## src/rtl/cam_frame_writer.sv

```systemverilog
// OV7670-style camera bus to QVGA frame buffer writer with snapshot handshake.
// Optional macro FW_DECIMATE_EN: VGA source, keep even-x/even-y pixels only.
module cam_frame_writer #(
  parameter int H_PIX   = 320,
  parameter int V_LINES = 240,
  parameter int ADDR_W  = 17
) (
  input  logic              clk,
  input  logic              reset_n,
  input  logic              cam_pclk,
  input  logic              cam_href,
  input  logic              cam_vsync,
  input  logic [7:0]        cam_data,
  input  logic              cap_val,
  output logic              we,
  output logic [ADDR_W-1:0] wAddr,
  output logic [15:0]       wData,
  output logic              cap_we,
  output logic              cap_busy,
  output logic              cap_done,
  output logic              frame_done,
  output logic              line_err
);

`ifdef FW_DECIMATE_EN
  localparam int SH = 1;
`else
  localparam int SH = 0;
`endif
  localparam int SRC_H = H_PIX << SH;
  localparam int SRC_V = V_LINES << SH;
  localparam int XW    = $clog2(SRC_H + 2);
  localparam int YW    = $clog2(SRC_V + 2);
  localparam logic [XW-1:0] X_LIM = XW'(SRC_H);
  localparam logic [YW-1:0] Y_LIM = YW'(SRC_V);

  typedef enum logic [1:0] {WAIT_VSYNC, BLANK, ACTIVE} state_t;

  state_t            state_q, state_d;
  logic [2:0]        pclk_q, pclk_d;
  logic [1:0]        href_q, href_d, vsync_q, vsync_d;
  logic [1:0][7:0]   data_q, data_d;
  logic              href_p_q, href_p_d, vsync_p_q, vsync_p_d;
  logic [XW-1:0]     x_q, x_d;
  logic [YW-1:0]     y_q, y_d;
  logic              phase_q, phase_d;
  logic [7:0]        hi_q, hi_d;
  logic              armed_q, armed_d, snap_q, snap_d;
  logic              we_q, we_d, cap_we_q, cap_we_d;
  logic [ADDR_W-1:0] waddr_q, waddr_d;
  logic [15:0]       wdata_q, wdata_d;
  logic              cap_busy_q, cap_busy_d, cap_done_q, cap_done_d;
  logic              frame_done_q, frame_done_d, line_err_q, line_err_d;

  logic       prise, href_s, vs_s, vs_rise, vs_fall, href_fall, keep;
  logic [7:0] byte_s;

  // href/vsync/data come from the same synced stage as pclk, so they stay aligned
  assign prise     = pclk_q[1] & ~pclk_q[2];
  assign href_s    = href_q[1];
  assign vs_s      = vsync_q[1];
  assign byte_s    = data_q[1];
  assign vs_rise   = vs_s & ~vsync_p_q;
  assign vs_fall   = ~vs_s & vsync_p_q;
  assign href_fall = ~href_s & href_p_q;

`ifdef FW_DECIMATE_EN
  assign keep = ~x_q[0] & ~y_q[0];
`else
  assign keep = 1'b1;
`endif

  always_comb begin
    pclk_d       = {pclk_q[1:0], cam_pclk};
    href_d       = {href_q[0], cam_href};
    vsync_d      = {vsync_q[0], cam_vsync};
    data_d       = {data_q[0], cam_data};
    state_d      = state_q;
    href_p_d     = href_p_q;
    vsync_p_d    = vsync_p_q;
    x_d          = x_q;
    y_d          = y_q;
    phase_d      = phase_q;
    hi_d         = hi_q;
    armed_d      = armed_q;
    snap_d       = snap_q;
    we_d         = 1'b0;
    cap_we_d     = 1'b0;
    waddr_d      = waddr_q;
    wdata_d      = wdata_q;
    cap_done_d   = 1'b0;
    frame_done_d = 1'b0;
    line_err_d   = line_err_q;

    // href/vsync edges are judged between successive pclk rises
    if (prise) begin
      href_p_d  = href_s;
      vsync_p_d = vs_s;
    end

    case (state_q)
      WAIT_VSYNC: if (prise && vs_rise) state_d = BLANK;
      BLANK: begin
        x_d     = '0;
        y_d     = '0;
        phase_d = 1'b0;
        if (prise && vs_fall) begin
          state_d = ACTIVE;
          snap_d  = armed_q;
          armed_d = 1'b0;
        end
      end
      ACTIVE: if (prise) begin
        // line closes before the frame when both happen on one rise
        if (href_fall) begin
          if (x_q != '0) y_d = (y_q == '1) ? y_q : y_q + 1'b1;
          if (x_q != X_LIM) line_err_d = 1'b1;
          x_d     = '0;
          phase_d = 1'b0;
        end
        if (vs_rise) begin
          frame_done_d = 1'b1;
          cap_done_d   = snap_q;
          snap_d       = 1'b0;
          phase_d      = 1'b0;
          state_d      = BLANK;
        end else if (href_s) begin
          if (!phase_q) begin
            hi_d    = byte_s;
            phase_d = 1'b1;
          end else begin
            phase_d = 1'b0;
            wdata_d = {hi_q, byte_s};
            x_d     = (x_q == '1) ? x_q : x_q + 1'b1;
            if (x_q < X_LIM && y_q < Y_LIM && keep) begin
              we_d     = 1'b1;
              cap_we_d = snap_q;
              waddr_d  = ADDR_W'(y_q >> SH) * ADDR_W'(H_PIX) + ADDR_W'(x_q >> SH);
            end
          end
        end
      end
      default: state_d = WAIT_VSYNC;
    endcase

    if (cap_val && !cap_busy_q) armed_d = 1'b1;
    // busy stays up through the cap_done cycle and drops one cycle after
    cap_busy_d = armed_d | snap_d | cap_done_d;
  end

  always_ff @(posedge clk or negedge reset_n) begin
    if (!reset_n) begin
      state_q      <= WAIT_VSYNC;
      pclk_q       <= '0;
      href_q       <= '0;
      vsync_q      <= '0;
      data_q       <= '0;
      href_p_q     <= 1'b0;
      vsync_p_q    <= 1'b0;
      x_q          <= '0;
      y_q          <= '0;
      phase_q      <= 1'b0;
      hi_q         <= '0;
      armed_q      <= 1'b0;
      snap_q       <= 1'b0;
      we_q         <= 1'b0;
      cap_we_q     <= 1'b0;
      waddr_q      <= '0;
      wdata_q      <= '0;
      cap_busy_q   <= 1'b0;
      cap_done_q   <= 1'b0;
      frame_done_q <= 1'b0;
      line_err_q   <= 1'b0;
    end else begin
      state_q      <= state_d;
      pclk_q       <= pclk_d;
      href_q       <= href_d;
      vsync_q      <= vsync_d;
      data_q       <= data_d;
      href_p_q     <= href_p_d;
      vsync_p_q    <= vsync_p_d;
      x_q          <= x_d;
      y_q          <= y_d;
      phase_q      <= phase_d;
      hi_q         <= hi_d;
      armed_q      <= armed_d;
      snap_q       <= snap_d;
      we_q         <= we_d;
      cap_we_q     <= cap_we_d;
      waddr_q      <= waddr_d;
      wdata_q      <= wdata_d;
      cap_busy_q   <= cap_busy_d;
      cap_done_q   <= cap_done_d;
      frame_done_q <= frame_done_d;
      line_err_q   <= line_err_d;
    end
  end

  assign we         = we_q;
  assign wAddr      = waddr_q;
  assign wData      = wdata_q;
  assign cap_we     = cap_we_q;
  assign cap_busy   = cap_busy_q;
  assign cap_done   = cap_done_q;
  assign frame_done = frame_done_q;
  assign line_err   = line_err_q;

endmodule

```

## config.mk

```make
export PLATFORM = ihp-sg13g2
export DESIGN_NAME = cam_frame_writer
export DESIGN_NICKNAME = d
export VERILOG_FILES = /design/src/rtl/cam_frame_writer.sv
export SDC_FILE = /design/constraint.sdc
export NUM_CORES = 1
export LEC_CHECK = 0
export BUFFER_PORTS_ARGS = -buffer_cell sg13g2_buf_4
export CAP_MARGIN = 5
export CORE_MARGIN = 22
export CORE_UTILIZATION = 60
export DETAILED_ROUTE_END_ITERATION = 10
export GPL_ROUTABILITY_DRIVEN = 0
export PLACE_DENSITY = 0.84
export SYNTH_ARGS = -nofsm -noshare
export SYNTH_HDL_FRONTEND = slang
export SYNTH_SLANG_ARGS = --single-unit
```

## constraint.sdc

```tcl
create_clock -name clk -period 2.3 [get_ports clk]
set_input_delay 0.345 -clock clk [delete_from_list [all_inputs] [get_ports clk]]
set_output_delay 0.345 -clock clk [all_outputs]
set_load 0.01 [all_outputs]
```

# == Yosys cells after proc, flatten, opt, wreduce, memory -nomap -nowiden ==
# Cells that the tools add are included.
# op_classes
multipliers,1
n_reduce_logical,16
bitwise,12
mux,48
magnitude_cmp,2
n_addsub,3
eq_ne,14
# op_table
operator,count
$mux 9,6
$mux 8,4
$mux 1,29
$pmux 9 s2,1
$add 17x9->17,1
$pmux 8 s2,1
$reduce_and 5->1,3
$ne 2x2->1 const B,7
$mul 8x3->11 const B,1
$add 9x1->9 const B,1
$eq 9x9->1 const B,1
$lt 9x9->1 const B,1
$ne 9x9->1 const B,1
$reduce_bool 9->1,1
$add 8x1->8 const B,1
$eq 8x8->1 const B,1
$lt 8x8->1 const B,1
$mux 2,4
$reduce_and 4->1,2
$not 1->1,6
$pmux 2 s3,1
$reduce_and 3->1,2
$reduce_and 6->1,1
$ne 5x5->1 const B,1
other kinds (10),18
# word_totals
out_inout_bits,39
word_cells,118
regBits,94
inputBits,14

# == Logic depth before layout (Yosys ltp) ==
# Gate-level depths: netlist of the first run.
# logic_depth
depth_word,8
depth_mapped,10

# == Worst setup path before layout of the first run ==
# Ideal clock, no wire load.
# synth_timing
path_kind,register to register
start,register y_q[3]
end,register waddr_q[15] (netlist: wAddr[15])
setup_ps,119
arrival_time_ps,1229
setup_slack_ps,952
path_buffers,1
period_less_slack_ps,1348
stages_incl_launch_ff,9
t_required_ps,2181
cell_sequence,dfrbpq_1 buf_8 xor2_1 nand2_1 o21ai_1 xnor2_1 nand4_1 or4_1 nand3_1
# synth_via
elab_chain_cells,3
# synth_lines
element,line,source
from (decl),45,"logic [YW-1:0] y_q, y_d;"
from (signal assigned),183,y_q <= y_d;
"parallel branches: the longest is 3 deep, another holds $add 17x9->17",n/a,
to (signal assigned),190,waddr_q <= waddr_d;
to (decl),50,"logic [ADDR_W-1:0] waddr_q, waddr_d;"
# Parallel ways; which one is timed is not known.
# A chain may end at the register's enable or synchronous reset.

# == Final worst setup path of the first run ==
# Ends and elaborated chain as after synthesis.

==> results.md, run 1 <==
- Vert. Die Dim: approximately 160 um
- CP delay by family, top: simple AND/OR/NAND/NOR gates
- Slowest cell on the critical path: or4_1
- Drt first pass iters: 4
- Clk sinks: 94
- Post CTS Setup Buffer Count: 0
- Iteration-0 DRC Markers: 155
- Post-CTS sizing: 0
- CP Capture Type: register
- Vias: between 3,000 and 4,000
- Remaining DRCs: 0
- Die Area: 25,200 um^2
- Worst-path clk slew: 0.04 ns
- Synth Flop Type: dfrbpq_1
- Core area: between 10,000 and 15,000 um^2
- Placed Cells: 481
- Largest net degree at the start of global routing: 17
- Routed length per placed instance: approximately 25 um
- Max_cap viols: 0
- H-tree depth: 4
- Detailed placement HPWL: 9660 um
- Overall Global Routing Usage: 0.0677
- Slew of the pin with the lowest slew margin: 0.289 ns
- Leak: between 300 and 400 nW
- Worst min path class: input port to register
- Most area-consuming cells after synthesis: dfrbpq_1 (58%), mux2_1 (8.2%), o21ai_1 (4.2%)
- Post-synthesis cell type count: 32
- Design area: 9160 um^2
- Total negative setup slack: 0 ns
- Number of global-route vias before repair: between 3,000 and 4,000
- Max Freq: around 590 MHz
- Sequential fraction of the synthesis area: 0.581
- Longest Clk Path Bufs: 2
- RSZ-0062 raised after global routing: false
- Final setup viols: 0
- Skew-Pair Late Insertion Delay: 0.33 ns
- Clock skew: ~0.0039 ns
- Critical Path RT: 2.51 ns
- Initial Utilization: 0.609
- DR WL Metal3: ~5300 um
- Max incr delay on CP: 0.23 ns
- Fin. max-slew vios: 0
- Crit path DAT: about 1.9 ns
- Cells after Synth: 411
- Fin nets: 514
- Placed instance area: slightly below 9000 um^2
- Initial antenna violation count: 0
- Synth area leader: dfrbpq_1
- Status: finished with violations
- Hold_buf cts: 0
- Area grow syn2layout: 15.7%
- Non-filler instance count after layout: 500
- I/O pin total: 53
- Detail Route Antenna Nets: 0
- Syn Area/Cell: 19.3 um^2
- Worst Setup Start Kind: register
- Die width: 159 um
- Most used cell, CP: buf_1
- # Taps: 0
- Global route overflow: 0
- Tmin final: 1.71 ns
- FP Rows: 30
- Mapped cell area: 7920 um^2
- Diode count: 0
- Final Hold Viols: 0
- Period utilization: 0.741
- Finished Core Util: 0.704
- Routed wire length: 12,400 um
- Slew HR: 0.885
- Peak supply drop: 4.92 mV
- Worst-path maximum fanout: 8
- First-pass GRT wire length: about 20,000 um
- TritonCTS Buffers: 17
- Worst setup path class: register to register
- Power Dens Cells: 373 nW/um^2
- WP buf/inv: 2
- Synth top area share: 0.581
- Mapped Nets: ~430
- Proportion of layout cells with a drive suffix above 1: 0.148
- Via-to-Cell Ratio: approximately 6.3
- Crit path cell chain: buf_1 -> buf_1 -> nor2b_1 -> a22oi_1 -> o21ai_1 -> xor2_1 -> nand4_1 -> or4_1 -> nand3_1
- Max-fanout violation count: 1
- TritonCTS clock tree: done
- Seq cells post-synth: 94
- Port Buffer Count: 52
- CTS root buf: buf_4
- Wire length on Metal2: 6780 um
- Violated checks: max-fanout violations
- Metal4 wire length: approximately 330 um
- Synthesis Warnings: 1
==> cell usage after synthesis, types with 5 or more instances <==
| library cell | count |
|---|---|
| a21oi_1 | 11 |
| nor2b_1 | 8 |
| nand2_1 | 42 |
| xor2_1 | 6 |
| and2_1 | 13 |
| and3_1 | 5 |
| nand3_1 | 12 |
| buf_1 | 12 |
| dfrbpq_1 | 94 |
| mux2_1 | 36 |
| nand2b_1 | 14 |
| inv_1 | 13 |
| nor4_1 | 6 |
| xnor2_1 | 21 |
| nor2_1 | 27 |
| nor3_1 | 9 |
| a22oi_1 | 9 |
| nand4_1 | 6 |
| o21ai_1 | 37 |
| buf_2 | 5 |
==> registers in the layout, summed over array words and instances, names as in the netlist, 2 cells and up <==
name / count
byte_s: 8
wAddr: 17
pclk_q: 3
y_q: 8
hi_q: 8
x_q: 9
href_q: 2
data_d: 8
wData: 16
state_q: 2
vsync_q: 2
==> worst reg2reg max path: stages (launching register included) <==
cell	delay [ns]
dfrbpq_1	0.20
buf_1	0.16
buf_1	0.19
nor2b_1	0.17
a22oi_1	0.10
o21ai_1	0.09
xor2_1	0.18
nand4_1	0.22
or4_1	0.23
nand3_1	0.04
==> area by class of cell <==
class,instances,area [um^2]
sequential,94,4600
fill,578,3850
multi-input combinational,283,3040
timing repair buffer,91,1040
clock buffer,17,392
inverter,13,70.8
clock inverter,2,10.9
==> kinds of logic after synthesis <==
kind of cell              Yosys count  synth area share
and+or+nand+nor                   155             0.171
AOI/OAI and AO/OA                  65            0.0811
buffers and inverters              34            0.0341
muxes                              36            0.0825
DFF                                94             0.581
xor gates and xnor gates           27            0.0495
==> power by group <==
| part | switching [mW] | internal, mW |
|---|---|---|
| logic | 0.103 | 0.0818 |
| registers | 0.0328 | 2.29 |
| clock network | 0.386 | 0.526 |
==> worst paths after layout <==
path | from | endpoint | slack, ns | cells after the start
min in group asynchronous | reset_n | data_d[11]$_DFF_PN0_ | 0.22 | 1
worst max register to register | y_q[3]$_DFFE_PN0P_ | wAddr[15]$_DFFE_PN0P_ | 0.59 | 9
max in group asynchronous | reset_n | wAddr[3]$_DFFE_PN0P_ | 1.40 | 4
worst max-delay path | y_q[3]$_DFFE_PN0P_ | wAddr[15]$_DFFE_PN0P_ | 0.59 | 9
worst min register to register | data_d[14]$_DFF_PN0_ | byte_s[6]$_DFF_PN0_ | 0.19 | 0
worst min-delay path | cam_data[7] | data_d[15]$_DFF_PN0_ | 0.10 | 1
==> placed cells by master (no fill, tap or decap), types with 2 or more instances in the layout <==
cell type,count
inv_1,15
dfrbpq_1,94
a22oi_1,9
nor3_1,9
nor2_1,27
nand3_1,12
or2_1,4
xor2_1,6
or4_1,2
nand4_1,6
and2_1,13
a221oi_1,4
nor2b_1,8
nand2b_1,14
or3_1,2
buf_8,16
mux2_1,36
buf_4,53
a21o_1,4
buf_1,38
xnor2_1,21
o21ai_1,37
and3_1,5
a21oi_1,11
nand2_1,42
nor4_1,6
==> per-layer routing <==
metal	global-route usage	share of wire	vias up
Metal1	-	-	1666
Metal2	0.181	0.55	1433
Metal3	0.100	0.43	69
Metal4	0	0.026	0
Metal5	0	0	-
==> per-stage QoR <==
| step | total power, mW | hold slack (ns) | setup WS (ns) |
|---|---|---|---|
| after global routing | 3.51 | 0.0713 | 0.504 |
| after detailed placement | 2.53 | 0.184 | 0.642 |
| after global placement | 2.52 | 0.184 | 0.727 |
| after floorplan | 2.44 | 0.184 | 0.952 |
| after CTS | 3.44 | 0.0897 | 0.635 |
| final | 3.42 | 0.101 | 0.595 |
Power figures use the tool's default switching activity.
==> run 2, diff against run 1 <==
CORE_UTILIZATION = 58   (was 60)
PLACE_DENSITY = 0.82   (was 0.84)
clock period = 1.75 ns   (was 2.3 ns; I/O delays follow)
==> results.md, run 2 (synthesis results as in run 1) <==
- Design area: 9410 um^2
- Via-to-Cell Ratio: a little over 6
- H-tree depth: 4
- Max incr delay on CP: 0.27 ns
- Critical Path RT: 1.96 ns
- Slowest cell on the critical path: dfrbpq_1
- Detailed placement HPWL: 10,400 um
- Final setup viols: 0
- Iteration-0 DRC Markers: around 130
- Worst setup path class: register to register
- Most common cell after layout, fill and taps aside: dfrbpq_1
- Longest Clk Path Bufs: 2
- Vert. Die Dim: roughly 160 um
- Max_cap viols: 0
- Status: finished with violations
- DR WL Metal3: 5460 um
- Initial antenna violation count: 0
- Power Dens Cells: 479 nW/um^2
- Diode count: 0
- Skew-Pair Late Insertion Delay: approximately 0.33 ns
- Core area: 13,200 um^2
- Fin nets: 534
- Max Freq: 627 MHz
- FP Rows: 30
- Die width: 161 um
- Proportion of layout cells with a drive suffix above 1: 0.144
- Tmin final: 1.59 ns
- Pwr Total: between 4 and 5 mW
- Violated checks: max-fanout violations
- Initial Utilization: 0.599
- TritonCTS clock tree: done
- Crit path DAT: 1.81 ns
- Clk sinks: 94
- Period utilization: 0.911
- Clock skew: 0.00639 ns
- Max-fanout violation count: 1
- Vias: approximately 3,200
- WHS: between 0.1 and 0.15 ns
- Leak: 306 nW
- Commonest non-fill, non-tap cells in the layout: dfrbpq_1 (94), buf_4 (53), buf_1 (46)
- Post-CTS sizing: 0
- Number of global-route vias before repair: 3,387
- Most used cell, CP: xor2_1
- CP Capture Type: register
- Largest net degree at the start of global routing: 17
- Area grow syn2layout: 18.8%
- Remaining DRCs: 0
- Detail Route Antenna Nets: 0
- Worst-path maximum fanout: 8
- RSZ-0062 raised after global routing: false
- Global route overflow: 0
- CTS root buf: buf_4
- Worst Setup Start Kind: register
- Routed length per placed instance: 25.7 um
- Total negative setup slack: 0 ns
- Worst-path clk slew: 0.03 ns
- Final Hold Viols: 0
- Overall Global Routing Usage: 0.0715
- First-pass GRT wire length: 21,500 um
- Largest register FFs: 17
- Drt first pass iters: 4
- Port Buffer Count: between 50 and 60
- I/O pin total: 53
- Routed wire length: 13,400 um
- Die Area: 25,900 um^2
- Placed instance area: a little under 9000 um^2
- # Taps: 0
- Slew HR: 0.893
- Worst min path class: input port to register
- Slew of the pin with the lowest slew margin: about 0.27 ns
- Peak supply drop: roughly 5.5 mV
- Crit path cell chain: buf_1 -> xor2_1 -> xor2_1 -> nor3_1 -> nand4_1 -> buf_2 -> or4_1 -> nand3_1
- Wire length on Metal2: 7570 um
- TritonCTS Buffers: 17
- Metal4 wire length: 336 um
- Fin. max-slew vios: 0
## run 2: worst max-delay path, delay by kind of cell (launching register included)
kind                      cells  cell delay (ns)
xor gates and xnor gates      2             0.34
buffers and inverters         2             0.32
DFF                           1             0.27
and+or+nand+nor               4             0.55
## run 2: worst paths after layout
kind | slack [ns] | from | endpoint | depth (start not counted)
worst max-delay path | 0.16 | y_q[3]$_DFFE_PN0P_ | wAddr[15]$_DFFE_PN0P_ | 8
worst min-delay path | 0.13 | cap_val | armed_q$_DFF_PN0_ | 3
worst max register to register | 0.16 | y_q[3]$_DFFE_PN0P_ | wAddr[15]$_DFFE_PN0P_ | 8
worst min register to register | 0.19 | href_q[0]$_DFF_PN0_ | href_q[1]$_DFF_PN0_ | 0
max in group asynchronous | 1.07 | reset_n | y_q[3]$_DFFE_PN0P_ | 3
min in group asynchronous | 0.28 | reset_n | data_d[8]$_DFF_PN0_ | 2
## run 2: what timing repair did
action	CTS	global route
hold endpoints to repair	0	11
hold buffers	0	11
setup endpoints to repair	0	2
setup buffers	0	1
## run 2: layer usage
| metal | up-vias | share of wire | GRT usage |
|---|---|---|---|
| Metal5 | - | 0 | 0 |
| Metal1 | 1703 | - | - |
| Metal4 | 0 | 0.025 | 0 |
| Metal2 | 1469 | 0.57 | 0.189 |
| Metal3 | 69 | 0.41 | 0.107 |
## run 2: per-stage QoR
| stage | setup WS [ns] | cells | util |
|---|---|---|---|
| after CTS | 0.133 | 508 | 0.697 |
| final | 0.156 | 520 | 0.711 |
| after detailed placement | 0.139 | 489 | 0.667 |
| after global routing | 0.0332 | 520 | 0.711 |
| after floorplan | 0.402 | 411 | - |
| after global placement | 0.261 | 489 | 0.667 |
## run 2: layout make-up
cell class / count / area [um^2]
Inverter: 13 / 70.8
Timing Repair Buffer: 111 / 1290
Multi-Input combinational cell: 283 / 3040
Clock buffer: 17 / 392
Clock inverter: 2 / 10.9
Sequential cell: 94 / 4600
Fill cell: 579 / 3820
## run 2: where the power goes
group | internal (mW) | switching, mW | total [mW]
sequential | 3.01 | 0.0409 | 3.05
combinational | 0.124 | 0.146 | 0.270
clock | 0.692 | 0.500 | 1.19
total | 3.82 | 0.687 | 4.51
==> run 3, diff against run 2 <==
PLACE_DENSITY = 0.87   (was 0.82)
==> results.md, run 3 (synthesis results as in run 1) <==
- Status: finished with violations
- Violated checks: max-fanout violations
- Max Freq: approximately 620 MHz
- Crit path DAT: between 1.5 and 2 ns
- Crit path from: y_q[1]$_DFFE_PN0P_
- TritonCTS Buffers: 17
- Most common cell after layout, fill and taps aside: dfrbpq_1
- Worst min path class: input port to register
- Tmin final: 1.60 ns
- H-tree depth: 4
- Crit path cell chain: buf_1 -> nand2b_1 -> o21ai_1 -> o21ai_1 -> xnor2_1 -> nand4_1 -> or4_1 -> nand3_1
- Die width: 161 um
- Slew HR: 0.881
- Peak supply drop: 12.7 mV
- Total negative setup slack: 0 ns
- Final setup viols: 0
- Leak: 311 nW
- End point of the critical path: wAddr[15]$_DFFE_PN0P_
- Port Buffer Count: between 50 and 60
- Reg area: between 4000 and 5000 um^2
- CTS root buf: buf_4
- R2r endpoint: wAddr[15]$_DFFE_PN0P_
- Critical Path RT: 1.96 ns
- Worst-path maximum fanout: 8
- Routed wire length: 13,700 um
- Max-fanout violation count: 1
- Commonest non-fill, non-tap cells in the layout: dfrbpq_1 (94), buf_4 (53), buf_1 (46)
- R2r startpoint: y_q[1]$_DFFE_PN0P_
- Worst-path clk slew: 0.04 ns
- R2R Setup Slk: roughly 0.15 ns
- Detail Route Antenna Nets: 0
- Layout fillers: 543
- Slowest cell on the critical path: dfrbpq_1
- Largest register FFs: 17
- Longest Clk Path Bufs: 2
- Clk sinks: 94
- Placed Cells: 491
- Initial antenna violation count: 0
- Clock skew: 0.00405 ns
- Diode count: 0
- Metal4 wire length: ~730 um
- Vert. Die Dim: 161 um
- Proportion of layout cells with a drive suffix above 1: 0.146
- Wire length on Metal2: 7460 um
- First-pass GRT wire length: 21,000 um
- Pre-CTS setup slack: 0.185 ns
- Placed instance area: 8840 um^2
- Vias: 3,302
- Core area: 13,200 um^2
- Multi-input logic area: 3040 um^2
- Worst setup path class: register to register
- Critical path depth: 8
- WP buf/inv: 1
- Fin. max-slew vios: 0
- Global route overflow: 0
- Most used cell, CP: o21ai_1
- RSZ-0062 raised after global routing: false
- Non-filler instance count after layout: about 520
- Iteration-0 DRC Markers: between 200 and 250
- Period utilization: 0.915
- DR WL Metal3: 5510 um
- Worst hold stages: 3
- Skew-Pair Late Insertion Delay: 0.33 ns
- Die Area: 25,900 um^2
- CP delay by family, top: simple AND/OR/NAND/NOR gates
- Number of global-route vias before repair: 3,255
- Area grow syn2layout: 18.9%
- Via-to-Cell Ratio: ~6.3
- Power Dens Cells: 480 nW/um^2
- # Taps: 0
- Max incr delay on CP: 0.27 ns
- Final setup margin: 0.148 ns
- Slew of the pin with the lowest slew margin: 0.298 ns
- FP Rows: 30
- Fin nets: 535
- Detailed placement HPWL: 10,100 um
- Remaining DRCs: 0
- Post CTS Setup Buffer Count: 0
- CP Capture Type: register
- Final Hold Viols: 0
- Max_cap viols: 0
- Routed length per placed instance: 26.3 um
- Drt first pass iters: 4
- Overall Global Routing Usage: 0.0706
- TritonCTS clock tree: done
- Worst Setup Start Kind: register
- Worst r2r path cells: 8
- Initial Utilization: 0.599
- Largest net degree at the start of global routing: 17
- I/O pin total: 53
- Design area: 9420 um^2
## run 3: cell count changes in the layout (fill, tap and decap cells not counted), sizes merged
| cell | before | now |
|---|---|---|
| buf | 117 | 118 |
## run 3: routing by layer
metal,vias up,GRT usage,share of wire
Metal4,0,0,0.054
Metal3,94,0.101,0.40
Metal2,1501,0.192,0.54
Metal1,1707,-,-
Metal5,-,0,0
## run 3: what timing repair did
action	4_1_cts	5_1_grt
hold buffers	1	10
resized for setup	0	0
endpoints found under the hold margin	1	10
endpoints found under the setup margin	0	0
## run 3: area by class of cell
cell class | instances | share of cell area
multi-input cells | 283 | 0.323
clock inverters | 2 | 0.00116
clock buffers | 17 | 0.0416
inverters | 13 | 0.00751
repair buffers | 112 | 0.138
flip-flops and latches | 94 | 0.489
## run 3: through the flow
step           hold slack, ns  utilization  total power [mW]
6_report                0.114        0.712              4.52
5_1_grt                0.0993        0.712              4.64
4_1_cts              0.000432        0.700              4.53
3_5_place_dp            0.184        0.668              3.32
3_3_place_gp            0.184        0.668              3.31
2_1_floorplan           0.184            -              3.21
## run 3: power breakdown
| part | internal [mW] | total, mW | switching [mW] |
|---|---|---|---|
| Sequential | 3.01 | 3.05 | 0.0438 |
| Clock | 0.692 | 1.21 | 0.513 |
| Combinational | 0.121 | 0.265 | 0.143 |
## run 3: how the worst min path moves through the flow
stage / from / endpoint / slack (ns)
finish: cap_val / armed_q$_DFF_PN0_ / 0.11
global route: reset_n / vsync_q[0]$_DFF_PN0_ / 0.1
CTS: cam_data[6] / data_d[14]$_DFF_PN0_ / 0.0004
detailed placement: data_d[14]$_DFF_PN0_ / byte_s[6]$_DFF_PN0_ / 0.18
global placement: data_d[12]$_DFF_PN0_ / byte_s[4]$_DFF_PN0_ / 0.18
floorplan: data_d[8]$_DFF_PN0_ / byte_s[0]$_DFF_PN0_ / 0.18
## run 3: worst reg2reg max path, delay by kind of cell, from the launching register on
kind	cells	stage delay, ns
AND/OR/NAND/NOR	4	0.60
flip-flops	1	0.27
XOR/XNOR	1	0.21
AO/OA/AOI/OAI	2	0.21
buffers and inverters	1	0.19
